## src/rtl/mem_if_pkg.sv

```systemverilog
// Shared types for the memory access master.
// States, operation codes, address limits and bus strobe encodings.
package mem_if_pkg;

  typedef enum logic [1:0] {
    IDLE,
    ACCESS,
    WAIT,
    DONE
  } state_t;

  typedef enum logic [1:0] {
    OP_FETCH,
    OP_LOAD,
    OP_STORE
  } op_t;

  localparam int unsigned INSTR_TOP = 1023;
  localparam int unsigned MEM_TOP   = 4095;

  typedef struct packed {
    logic rd;
    logic wr;
  } bus_enc_t;

  localparam bus_enc_t BUS_FETCH = '{rd: 1'b0, wr: 1'b0};
  localparam bus_enc_t BUS_LOAD  = '{rd: 1'b1, wr: 1'b0};
  localparam bus_enc_t BUS_STORE = '{rd: 1'b0, wr: 1'b1};

  function automatic bus_enc_t op_bus(op_t op);
    bus_enc_t e;
    unique case (op)
      OP_LOAD:  e = BUS_LOAD;
      OP_STORE: e = BUS_STORE;
      default:  e = BUS_FETCH;
    endcase
    return e;
  endfunction

endpackage

```

## src/rtl/mem_access_master_if.sv

```systemverilog
// Request handshake and memory bus bundle.
// master: the access engine; slave: requester plus memory.
interface mem_access_master_if;
  logic        fetch_req;
  logic        ld_req;
  logic        st_req;
  logic [15:0] req_addr;
  logic [15:0] req_wdata;
  logic        busy;
  logic        done;
  logic        fault;
  logic [15:0] rdata;
  logic [15:0] Mem_Address;
  logic        Mem_Read;
  logic        Mem_Write;
  logic [15:0] Write_Data;
  logic [15:0] Result;

  modport master (
    input  fetch_req, ld_req, st_req,
    input  req_addr, req_wdata, Result,
    output busy, done, fault, rdata,
    output Mem_Address, Mem_Read,
    output Mem_Write, Write_Data
  );

  modport slave (
    output fetch_req, ld_req, st_req,
    output req_addr, req_wdata, Result,
    input  busy, done, fault, rdata,
    input  Mem_Address, Mem_Read,
    input  Mem_Write, Write_Data
  );
endinterface

```

## src/rtl/mem_wait_timer.sv

```systemverilog
// Loadable down-counter for bus hold time.
// Saturates at zero and flags it.
module mem_wait_timer #(
  parameter int unsigned WIDTH = 4
) (
  input  logic             clk,
  input  logic             rest,
  input  logic             load,
  input  logic             dec,
  input  logic [WIDTH-1:0] load_val,
  output logic             zero
);

  logic [WIDTH-1:0] cnt_q;

  always_ff @(posedge clk) begin
    if (rest)
      cnt_q <= '0;
    else if (load)
      cnt_q <= load_val;
    else if (dec && cnt_q != '0)
      cnt_q <= cnt_q - 1'b1;
  end

  assign zero = (cnt_q == '0);

endmodule

```

## src/rtl/mem_access_master.sv

```systemverilog
// CPU-side initiator for the 16-bit big-endian memory.
// Define ALIGN_CHECK_EN to fault odd addresses.
module mem_access_master #(
  parameter int unsigned WAIT_CYCLES = 1,
  parameter int unsigned INSTR_TOP   = mem_if_pkg::INSTR_TOP,
  parameter int unsigned MEM_TOP     = mem_if_pkg::MEM_TOP
) (
  input logic                 clk,
  input logic                 rest,
  mem_access_master_if.master bus
);
  import mem_if_pkg::*;

  localparam logic [16:0] ITOP = 17'(INSTR_TOP);
  localparam logic [16:0] MTOP = 17'(MEM_TOP);
  localparam logic [3:0]  WLD  = 4'(WAIT_CYCLES);

  state_t      state_q, state_d;
  op_t         op_q, req_op;
  bus_enc_t    enc;
  logic        req_any, accept, flt, flt_q;
  logic        zero, busy_w, last;
  logic        rd_q, wr_q;
  logic [16:0] addr_x, addr_p1;
  logic [15:0] addr_q, wdata_q, rdata_q;

  assign req_any = bus.st_req | bus.ld_req
                 | bus.fetch_req;
  assign addr_x  = {1'b0, bus.req_addr};
  // 17 bits so 16'hFFFF+1 cannot wrap past the check
  assign addr_p1 = addr_x + 17'd1;
  assign busy_w  = (state_q == ACCESS)
                 | (state_q == WAIT);
  assign last    = busy_w & zero;
  assign enc     = op_bus(req_op);

  always_comb begin
    req_op = OP_FETCH;
    priority case (1'b1)
      bus.st_req: req_op = OP_STORE;
      bus.ld_req: req_op = OP_LOAD;
      default:    req_op = OP_FETCH;
    endcase
  end

  always_comb begin
    flt = (addr_p1 > MTOP);
    unique case (req_op)
      OP_FETCH: if (addr_x > ITOP)  flt = 1'b1;
      OP_STORE: if (addr_x <= ITOP) flt = 1'b1;
      default:  ;
    endcase
`ifdef ALIGN_CHECK_EN
    if (bus.req_addr[0]) flt = 1'b1;
`endif
  end

  always_comb begin
    state_d = state_q;
    accept  = 1'b0;
    unique case (state_q)
      IDLE: begin
        if (req_any) begin
          accept  = 1'b1;
          state_d = flt ? DONE : ACCESS;
        end
      end
      ACCESS,
      WAIT:    state_d = zero ? DONE : WAIT;
      DONE:    state_d = IDLE;
      default: state_d = IDLE;
    endcase
  end

  mem_wait_timer #(.WIDTH(4)) u_timer (
    .clk      (clk),
    .rest     (rest),
    .load     (accept),
    .dec      (busy_w),
    .load_val (WLD),
    .zero     (zero)
  );

  always_ff @(posedge clk) begin
    if (rest) begin
      state_q <= IDLE;
      op_q    <= OP_FETCH;
      flt_q   <= 1'b0;
      addr_q  <= '0;
      wdata_q <= '0;
      rdata_q <= '0;
      rd_q    <= 1'b0;
      wr_q    <= 1'b0;
    end else begin
      state_q <= state_d;
      if (accept) begin
        op_q  <= req_op;
        flt_q <= flt;
        if (!flt) begin
          addr_q <= bus.req_addr;
          rd_q   <= enc.rd;
          wr_q   <= enc.wr;
          if (req_op == OP_STORE)
            wdata_q <= bus.req_wdata;
        end
      end
      if (last) begin
        rd_q <= 1'b0;
        wr_q <= 1'b0;
        if (op_q != OP_STORE)
          rdata_q <= bus.Result;
      end
    end
  end

  assign bus.busy        = busy_w;
  assign bus.done        = (state_q == DONE);
  assign bus.fault       = (state_q == DONE) & flt_q;
  assign bus.rdata       = rdata_q;
  assign bus.Mem_Address = addr_q;
  assign bus.Mem_Read    = rd_q;
  assign bus.Mem_Write   = wr_q;
  assign bus.Write_Data  = wdata_q;

endmodule
```

## src/flat_wrapper.sv

```systemverilog
// flat-port wrapper written by rule: the top's interface ports become plain ports
module mem_access_master_flat import mem_if_pkg::*;
#(
  parameter int unsigned WAIT_CYCLES = 1,
  parameter int unsigned INSTR_TOP   = mem_if_pkg::INSTR_TOP,
  parameter int unsigned MEM_TOP     = mem_if_pkg::MEM_TOP
)
  (clk, rest, bus_fetch_req, bus_ld_req, bus_st_req, bus_req_addr, bus_req_wdata, bus_Result, bus_busy, bus_done, bus_fault, bus_rdata, bus_Mem_Address, bus_Mem_Read, bus_Mem_Write, bus_Write_Data);
  mem_access_master_if bus_i ();
  input logic clk;
  input logic rest;
  input wire logic [$bits(bus_i.fetch_req)-1:0] bus_fetch_req;
  input wire logic [$bits(bus_i.ld_req)-1:0] bus_ld_req;
  input wire logic [$bits(bus_i.st_req)-1:0] bus_st_req;
  input wire logic [$bits(bus_i.req_addr)-1:0] bus_req_addr;
  input wire logic [$bits(bus_i.req_wdata)-1:0] bus_req_wdata;
  input wire logic [$bits(bus_i.Result)-1:0] bus_Result;
  output wire logic [$bits(bus_i.busy)-1:0] bus_busy;
  output wire logic [$bits(bus_i.done)-1:0] bus_done;
  output wire logic [$bits(bus_i.fault)-1:0] bus_fault;
  output wire logic [$bits(bus_i.rdata)-1:0] bus_rdata;
  output wire logic [$bits(bus_i.Mem_Address)-1:0] bus_Mem_Address;
  output wire logic [$bits(bus_i.Mem_Read)-1:0] bus_Mem_Read;
  output wire logic [$bits(bus_i.Mem_Write)-1:0] bus_Mem_Write;
  output wire logic [$bits(bus_i.Write_Data)-1:0] bus_Write_Data;
  assign bus_i.fetch_req = bus_fetch_req;
  assign bus_i.ld_req = bus_ld_req;
  assign bus_i.st_req = bus_st_req;
  assign bus_i.req_addr = bus_req_addr;
  assign bus_i.req_wdata = bus_req_wdata;
  assign bus_i.Result = bus_Result;
  assign bus_busy = bus_i.busy;
  assign bus_done = bus_i.done;
  assign bus_fault = bus_i.fault;
  assign bus_rdata = bus_i.rdata;
  assign bus_Mem_Address = bus_i.Mem_Address;
  assign bus_Mem_Read = bus_i.Mem_Read;
  assign bus_Mem_Write = bus_i.Mem_Write;
  assign bus_Write_Data = bus_i.Write_Data;
  mem_access_master #(.WAIT_CYCLES(WAIT_CYCLES), .INSTR_TOP(INSTR_TOP), .MEM_TOP(MEM_TOP)) u_core (.clk(clk), .rest(rest), .bus(bus_i));
endmodule
```

## config.mk

```make
export PLATFORM = asap7
export DESIGN_NAME = mem_access_master_flat
export DESIGN_NICKNAME = d
export VERILOG_FILES = /design/src/rtl/mem_if_pkg.sv /design/src/rtl/mem_access_master_if.sv /design/src/rtl/mem_wait_timer.sv /design/src/rtl/mem_access_master.sv /design/src/flat_wrapper.sv
export SDC_FILE = /design/constraint.sdc
export NUM_CORES = 1
export LEC_CHECK = 0
export BUFFER_PORTS_ARGS = -buffer_cell BUFx2_ASAP7_75t_R
export CORE_ASPECT_RATIO = 1.5
export CORE_MARGIN = 1.2
export CORE_UTILIZATION = 35
export CORNER = TC
export DETAILED_ROUTE_END_ITERATION = 16
export PLACE_DENSITY = 0.62
export SYNTH_ARGS = -nofsm -noshare
export SYNTH_HDL_FRONTEND = slang
export SYNTH_SLANG_ARGS = --single-unit
```

## constraint.sdc

```tcl
# times in ps, capacitances in fF
create_clock -name clk -period 325 [get_ports clk]
set_input_delay 65 -clock clk [delete_from_list [all_inputs] [get_ports clk]]
set_output_delay 65 -clock clk [all_outputs]
set_load 10 [all_outputs]
```

==> impl_metrics.json, run 1 <==
{
  "cts_setup_buffers": 0,
  "ctsResizeCount": 0,
  "syn_area_per_cell_um2": 0.131,
  "dieHeight_um": 15.0,
  "dr.pass1.iters": 4,
  "period_share_pct": 94.7,
  "cts-buffers-inserted": 9,
  "place.gp.congestion": 0.516,
  "routed_via_density": 6.06,
  "fp.dieArea_um2": 162,
  "synth_top_area_share_pct": 46.6,
  "die_w_um": 10.8,
  "stdcell_count": 479,
  "synth_most_common_cell": "DFFHQNx1",
  "min_period_ps": 308,
  "fill_cells": 571,
  "synth.distinct_cells": 26,
  "ys.flop_type": "DFFHQNx1",
  "final.setup.tns_ps": 0,
  "h-tree-depth": 3,
  "via_count": 2905,
  "grt_pass1_vias": 2890,
  "cts.clk_slew.worst_paths_ps": 20,
  "diodes": 0,
  "yosysTopAreaCell": "DFFHQNx1",
  "area_growth_pct": 30.6,
  "synth_fp_nets": 334,
  "grt_usage_pct": 6.64,
  "cts-root-buf": "BUFx4",
  "layout.nets": 435,
  "cap_violations": 0,
  "p_leak_nw": 44.3,
  "cp.arrival_ps": 243,
  "grt_pass1_wl_um": 1360,
  "ctsHoldBuffers": 0,
  "peakVddDrop_v": 0.00372,
  "slew_viol_final": 0,
  "cts_tree": "done",
  "dpl.hpwl_um": 642,
  "outcome": "completed",
  "clock_latency_ps": 62,
  "critPathKind": "register to output port",
  "drive_gt1_share_pct": 48.8,
  "drc": 0,
  "wl_per_cell_um": 1.80,
  "crit_fanout": 7,
  "grt_overflow": 0,
  "netlist_top_cells_area": "DFFHQNx1 47%, OA211x2 15%, OR4x1 8.6%",
  "startpoint_type": "register",
  "rsz0062_at_grt": "no",
  "synth_cells": 281,
  "yosysSeqAreaShare_pct": 46.6,
  "rows": 46,
  "timing.fmax_mhz": 3250,
  "grt_max_degree": 32,
  "wl_um": 863,
  "crit_path_end_kind": "output port",
  "yosys_warnings": 1,
  "port_buffers": 105,
  "setup_viol": 0,
  "tightestPinTransition_ps": 116,
  "whs_path_depth": 2,
  "ys_async_sr_fraction_pct": 0,
  "synth_seq_cells": 59,
  "maxSlewHeadroom_pct": 63.8,
  "start_util_pct": 35.7,
  "dp.cells": 463,
  "synthesis.area_um2": 36.9,
  "coreArea_um2": 103,
  "power_density_mw_per_mm2": 16200,
  "drt_iter0_markers": 84,
  "worstPathRequired_ps": 260,
  "worst-r2r-cell-count": 5,
  "synth_common_cells": "59 x DFFHQNx1, 57 x INVx1, 47 x OA211x2, 31 x OR4x1, 17 x BUFx2",
  "antenna_left": 0,
  "clock_skew_ps": 4.22,
  "io-pin-count": 106,
  "min_path_type": "input port to register",
  "clkSinkCount": 59,
  "finalHoldViolations": 0,
  "cts_max_path_buffers": 2
}
[cells by family (layout without fill, tap and decap cells)]
logic type	Yosys count	count (layout)	synth area share [%]
compound gates	73	73	21.8
flops	59	59	46.6
buf+inv	80	186	12.2
xor+xnor	2	2	0.869
simple gates	67	67	18.6
[worst paths after layout]
| path | from | slack [ps] | endpoint |
|---|---|---|---|
| setup / recovery | u_core.state_q[1] | 17 | bus_busy |
| hold / removal | rest | 33 | u_core.op_q[0] |
| setup reg to reg | u_core.state_q[0] | 37 | u_core.bus.Write_Data[7] |
| hold reg to reg | u_core.bus.Mem_Address[12] | 59 | u_core.bus.Mem_Address[12] |
[routing by layer]
layer | wire length [µm] | global-route usage, % | vias to the layer above
M1 | - | - | 1181
M2 | 328 | 13.5 | 1489
M3 | 384 | 12.1 | 177
M4 | 98 | 3.74 | 58
M5 | 51 | 3.55 | 0
M6 | 0 | 0 | 0
M7 | 0 | 0 | -
[metrics by stage]
step	power, mW	util (%)	hold WS (ps)	setup WS [ps]	area [µm²]
final	0.781	46.7	32.8	17.2	48.2
after floorplan	0.546	-	58.8	58.1	36.9
after detailed placement	0.587	44.6	59.0	17.0	46.0
after CTS	0.786	46.7	30.9	15.8	48.2
after global routing	0.804	46.7	28.3	8.82	48.2
after global placement	0.586	44.6	59.3	18.6	46.0
[layout by cell type, fill, tap and decap left out]
cell,count
DFFHQNx1,59
OR4x1,31
NAND3x1,1
NOR2x1,5
BUFx4,9
AOI21x1,2
BUFx10,2
INVx1,57
NOR3x1,3
AO22x1,1
OR3x1,6
OA211x2,47
XOR2x2,1
BUFx2,105
NAND2x2,1
NAND2x1,3
AO21x1,16
BUFx3,7
BUFx6f,1
AND3x2,1
BUFx24,1
XNOR2x2,1
AND3x4,1
AND3x1,8
OR2x2,3
OA21x2,4
AO21x2,1
BUFx4f,3
AND4x1,4
OAI22x1,2
INVx3,1
[flip-flops by register name, summed over array words and instances, names as in the netlist]
name                    flops
u_core.bus.Mem_Address     16
u_core.bus.Mem_Read         1
u_core.u_timer.cnt_q        4
u_core.bus.rdata           16
u_core.flt_q                1
u_core.state_q              2
u_core.op_q                 2
u_core.bus.Mem_Write        1
u_core.bus.Write_Data      16
[critical path: stages (launching register included)]
cell      delay (ps)
DFFHQNx1          78
XOR2x2            58
BUFx2             43
[cell type report]
type                            count  area [µm²]  area share (%)
Sequential cell                    59        17.2            35.7
Multi-Input combinational cell    142        15.2            31.6
Timing Repair Buffer              113        8.41            17.5
Tap cell                           92        2.68            5.57
Inverter                           57        2.49            5.17
Clock buffer                       15        2.11            4.39
Clock inverter                      1      0.0729           0.151
[power breakdown]
| part | internal (mW) | switching [mW] |
|---|---|---|
| Sequential | 0.268 | 0.0131 |
| Combinational | 0.110 | 0.186 |
| Clock | 0.124 | 0.0808 |
| Total | 0.501 | 0.280 |
(Power assumes the default switching activity.)
==> run 2, diff against run 1 <==
- CORE_MARGIN: 1.2 -> 2.5
- MAX_ROUTING_LAYER: not set -> M5
- clock period: 325 -> 380 ps (I/O delays scaled with it)
==> run 2 against run 1 <==
Against the previous run:
- flip-flop and latch count unchanged
- die area increased by 46%
- worst setup slack improved by 47 ps
- global-route usage increased by 0.15 points
- clock-buffer cell count increased by 1
- wire length increased by 19%
- total power decreased by 18%
- first-iteration DRC count decreased by 14%
- cell area decreased by 1.5%
- clock skew decreased by 1.2 ps
==> impl_metrics.json, run 2 (same netlist as run 1, synthesis figures left out) <==
{
  "finalHoldViolations": 0,
  "startpoint_type": "register",
  "ctsResizeCount": 0,
  "crit_path_end_kind": "output port",
  "final_cell_mix": "108 x BUFx2, 59 x DFFHQNx1, 57 x INVx1",
  "wl_um": 1020,
  "dr.pass1.iters": 3,
  "grt_usage_pct": 6.79,
  "crit_family": "flip-flops",
  "fp.dieArea_um2": 235,
  "period_share_pct": 83.0,
  "clkSinkCount": 59,
  "power_density_mw_per_mm2": 13500,
  "cts.clk_slew.worst_paths_ps": 19,
  "dieHeight_um": 17.6,
  "min_period_ps": 315,
  "cap_violations": 0,
  "slew_viol_final": 0,
  "grt_max_degree": 32,
  "timing.fmax_mhz": 3170,
  "dpl.hpwl_um": 796,
  "min_path_type": "input port to register",
  "cts_max_path_buffers": 2,
  "io-pin-count": 106,
  "grt_overflow": 0,
  "rows": 45,
  "cp.arrival_ps": 239,
  "clock_skew_ps": 3.07,
  "stdcell_count": 475,
  "path_cells": "XOR2x2 > BUFx2",
  "dp.cells": 459,
  "via_count": 2890,
  "routed_via_density": 6.08,
  "wl_per_cell_um": 2.16,
  "layout_commonest_cell": "BUFx2",
  "utilization_pct": 47.0,
  "outcome": "completed",
  "h-tree-depth": 3,
  "start_util_pct": 36.5,
  "layout.nets": 433,
  "slowest_delay_ps": 76,
  "critPathKind": "register to output port",
  "grt_pass1_wl_um": 1530,
  "drc": 0,
  "peakVddDrop_v": 0.00324,
  "tightestPinTransition_ps": 134,
  "cts-root-buf": "BUFx4",
  "clock_latency_ps": 61,
  "reg2reg_slack_ps": 90,
  "die_w_um": 13.4,
  "total_power_uw": 639,
  "cts_tree": "done",
  "antenna_left": 0,
  "crit_fanout": 7,
  "place.gp.congestion": 0.551,
  "ctsHoldBuffers": 0,
  "port_buffers": 105,
  "area_growth_pct": 28.7,
  "p_leak_nw": 43.1,
  "cts_setup_buffers": 0,
  "cp_num_buf_inv": 1,
  "grt_pass1_vias": 2763,
  "maxSlewHeadroom_pct": 58.1,
  "cpMaxStageDelayCell": "DFFHQNx1",
  "drt_iter0_markers": 72,
  "coreArea_um2": 101,
  "cts-buffers-inserted": 9,
  "setup_viol": 0,
  "final.setup.tns_ps": 0,
  "worstPathRequired_ps": 304,
  "drive_gt1_share_pct": 48.6,
  "diodes": 0,
  "rsz0062_at_grt": "no"
}
run 2: cell types whose count changed in the layout (fill, tap and decap cells not counted):
cell    previous run  this run
BUFx2            105       108
BUFx24             1         0
BUFx3              7         6
BUFx4f             3         2
BUFx6f             1         0
INVx3              1         0
run 2: power by group:
part | leakage, nW | internal, mW | switching (mW) | total, mW
Sequential | 13.1 | 0.229 | 0.0127 | 0.242
Combinational | 27.8 | 0.0922 | 0.159 | 0.251
Clock | 2.17 | 0.0815 | 0.0645 | 0.146
run 2: worst paths after layout:
path	end	startpoint	depth (start not counted)
max reg2reg	u_core.bus.Write_Data[2]	u_core.state_q[0]	4
max	bus_busy	u_core.state_q[1]	2
min reg2reg	u_core.bus.Mem_Address[14]	u_core.bus.Mem_Address[14]	2
min	u_core.op_q[0]	rest	2
run 2: layout make-up:
cell class | count | area [µm²]
Fill cell | 543 | 53.5
Sequential cell | 59 | 17.2
Multi-Input combinational cell | 142 | 15.2
Timing Repair Buffer | 111 | 8.18
Tap cell | 90 | 2.62
Inverter | 57 | 2.49
Clock buffer | 16 | 1.78
run 2: per-layer routing:
metal	vias to the layer above	GRT usage, %	part of all wire, %	routed length [µm]
M4	67	3.18	12	124
M1	1177	-	-	-
M6	0	-	0	0
M2	1478	9.60	35	360
M7	-	-	0	0
M5	0	3.55	9.2	94
M3	168	9.50	43	445
run 2: through the flow:
stage | setup WS, ps | cell area (µm²) | hold slack, ps
2_1_floorplan | 113 | 36.9 | 58.8
3_3_place_gp | 68.4 | 45.7 | 59.2
3_5_place_dp | 67.0 | 45.7 | 59.3
4_1_cts | 63.1 | 47.5 | 42.3
5_1_grt | 57.3 | 47.5 | 40.2
6_report | 64.5 | 47.5 | 44.3
==> run 3, diff against run 2 <==
- clock period: 380 -> 300 ps (I/O delays scaled with it)
==> run 3 against run 2 <==
Against the previous run:
- hold slack worse by 16 ps
- largest cell class unchanged
- largest power group unchanged
- clock skew up 0.44 ps
- clock-buffer cell count unchanged
- first-iteration DRC count down 13%
- wire length up 0.29%
- worst setup slack worse by 49 ps
- highest routed layer unchanged
- global-route usage about the same
- sequential share of layout area down 0.45 points
==> impl_metrics.json, run 3 (same netlist as run 1, synthesis figures left out) <==
{
  "drive_gt1_share_pct": 49.2,
  "power_density_mw_per_mm2": 17100,
  "min_path_type": "input port to register",
  "wl_per_cell_um": 2.14,
  "dpl-instance-area_um2": 46.3,
  "cp_num_buf_inv": 3,
  "worstHoldEndpoint": "u_core.op_q[0]",
  "power_frac_comb_pct": 40.0,
  "hold_start": "rest",
  "crit_fanout": 5,
  "grt_overflow": 0,
  "timing.fmax_mhz": 3520,
  "area_growth_pct": 30.3,
  "setup_viol": 0,
  "drc": 0,
  "cts-root-buf": "BUFx4",
  "r2r_end": "u_core.bus.Write_Data[15]",
  "coreArea_um2": 101,
  "cpMaxStageDelayCell": "DFFHQNx1",
  "period_share_pct": 94.8,
  "cts_tree": "done",
  "drt_iter0_markers": 63,
  "port_buffers": 105,
  "startpoint_type": "register",
  "cap_violations": 0,
  "grt.m4_usage_pct": 3.15,
  "die_w_um": 13.4,
  "finalHoldViolations": 0,
  "final_area_um2": 48.1,
  "worstPathRequired_ps": 240,
  "dieHeight_um": 17.6,
  "place.gp.congestion": 0.552,
  "via_count": 2989,
  "start_util_pct": 36.5,
  "power_switching_uw": 301,
  "holdWs_ps": 28.6,
  "final_cell_mix": "109 x BUFx2, 59 x DFFHQNx1, 57 x INVx1",
  "grt_pass1_wl_um": 1520,
  "final.setup.tns_ps": 0,
  "tightestPinTransition_ps": 96.3,
  "busiest_layer": "M2",
  "reg2reg_slack_ps": 43,
  "maxSlewHeadroom_pct": 69.9,
  "outcome": "completed",
  "p_sw_share_pct": 36.6,
  "clkPwrFrac_pct": 23.1,
  "total_power_uw": 824,
  "min_period_ps": 284,
  "slew_viol_final": 0,
  "rsz0062_at_grt": "no",
  "layout_commonest_cell": "BUFx2",
  "m2_usage_pct": 9.72,
  "peakVddDrop_v": 0.00351,
  "route.layer.m2.wl_um": 363,
  "dr_wl_m4_um": 130,
  "ctsHoldBuffers": 0,
  "seqPwrFrac_pct": 36.8,
  "routed_via_density": 6.23,
  "whs_path_depth": 2,
  "crit_path_end_kind": "output port",
  "dr_wl_m3_um": 428,
  "clock_skew_ps": 3.51,
  "layout.nets": 438,
  "worst-r2r-cell-count": 6,
  "rr_startpoint": "u_core.state_q[0]",
  "cp.arrival_ps": 224,
  "clkSinkCount": 59,
  "critPathKind": "register to output port",
  "cts-buffers-inserted": 9,
  "path_cells": "BUFx3 > OR3x1 > INVx1 > BUFx2",
  "rows": 45,
  "antenna_left": 0,
  "dr.pass1.iters": 2,
  "slowest_delay_ps": 57,
  "grt_pass1_vias": 2814,
  "internal-power_uw": 522,
  "wl_um": 1030,
  "h-tree-depth": 3,
  "cts_setup_buffers": 0,
  "utilization_pct": 47.6,
  "ctsResizeCount": 0,
  "cts.clk_slew.worst_paths_ps": 20,
  "crit_family": "buffers and inverters",
  "io-pin-count": 106,
  "grt_usage_pct": 6.78,
  "p_leak_nw": 44.2,
  "use_m3_pct": 9.26,
  "dpl.hpwl_um": 808,
  "grt_max_degree": 32,
  "cts_max_path_buffers": 2,
  "diodes": 0,
  "clock_latency_ps": 61,
  "fp.dieArea_um2": 235
}
[run 3: cell count changes in the layout (fill, tap and decap cells not counted)]
cell    delta
BUFx6f     +2
BUFx2      +1
BUFx4f     -2
BUFx10     +1
BUFx3      +3
[run 3: area by class of cell]
type / count / area [µm²]
well taps: 90 / 2.62
multi-input cells: 142 / 15.2
repair buffers: 116 / 8.73
inverters: 57 / 2.49
flip-flops and latches: 59 / 17.2
fillers: 576 / 52.9
clock buffers: 16 / 1.82
[run 3: metrics by stage]
step	instances	setup WS (ps)
6_report	480	15.6
3_5_place_dp	464	27.2
5_1_grt	480	5.41
3_3_place_gp	464	28.9
2_1_floorplan	281	33.1
4_1_cts	480	12.0
[run 3: worst max-delay path by stage]
stage	startpoint	end	slack [ps]	depth (start not counted)
floorplan	u_core.state_q[1]	u_core.bus.rdata[0]	33	6
global placement	bus_req_addr[15]	u_core.bus.Write_Data[12]	29	6
detailed placement	bus_req_addr[15]	u_core.bus.Write_Data[8]	27	6
CTS	u_core.state_q[1]	bus_fault	12	4
global route	u_core.state_q[1]	bus_fault	5	4
finish	u_core.state_q[1]	bus_fault	16	4
[run 3: power by group through the flow]
stage | logic, mW | registers, mW | clock network [mW]
6_report | 0.330 | 0.303 | 0.190
5_1_grt | 0.343 | 0.304 | 0.202
4_1_cts | 0.333 | 0.304 | 0.194
3_5_place_dp | 0.332 | 0.313 | 0
2_1_floorplan | 0.280 | 0.312 | 0
3_3_place_gp | 0.331 | 0.313 | 0
[run 3: routing by layer]
metal | vias to the layer above | part of all wire [%]
M7 | - | 0
M6 | 0 | 0
M5 | 0 | 10
M4 | 66 | 13
M3 | 208 | 42
M2 | 1528 | 35
M1 | 1187 | -
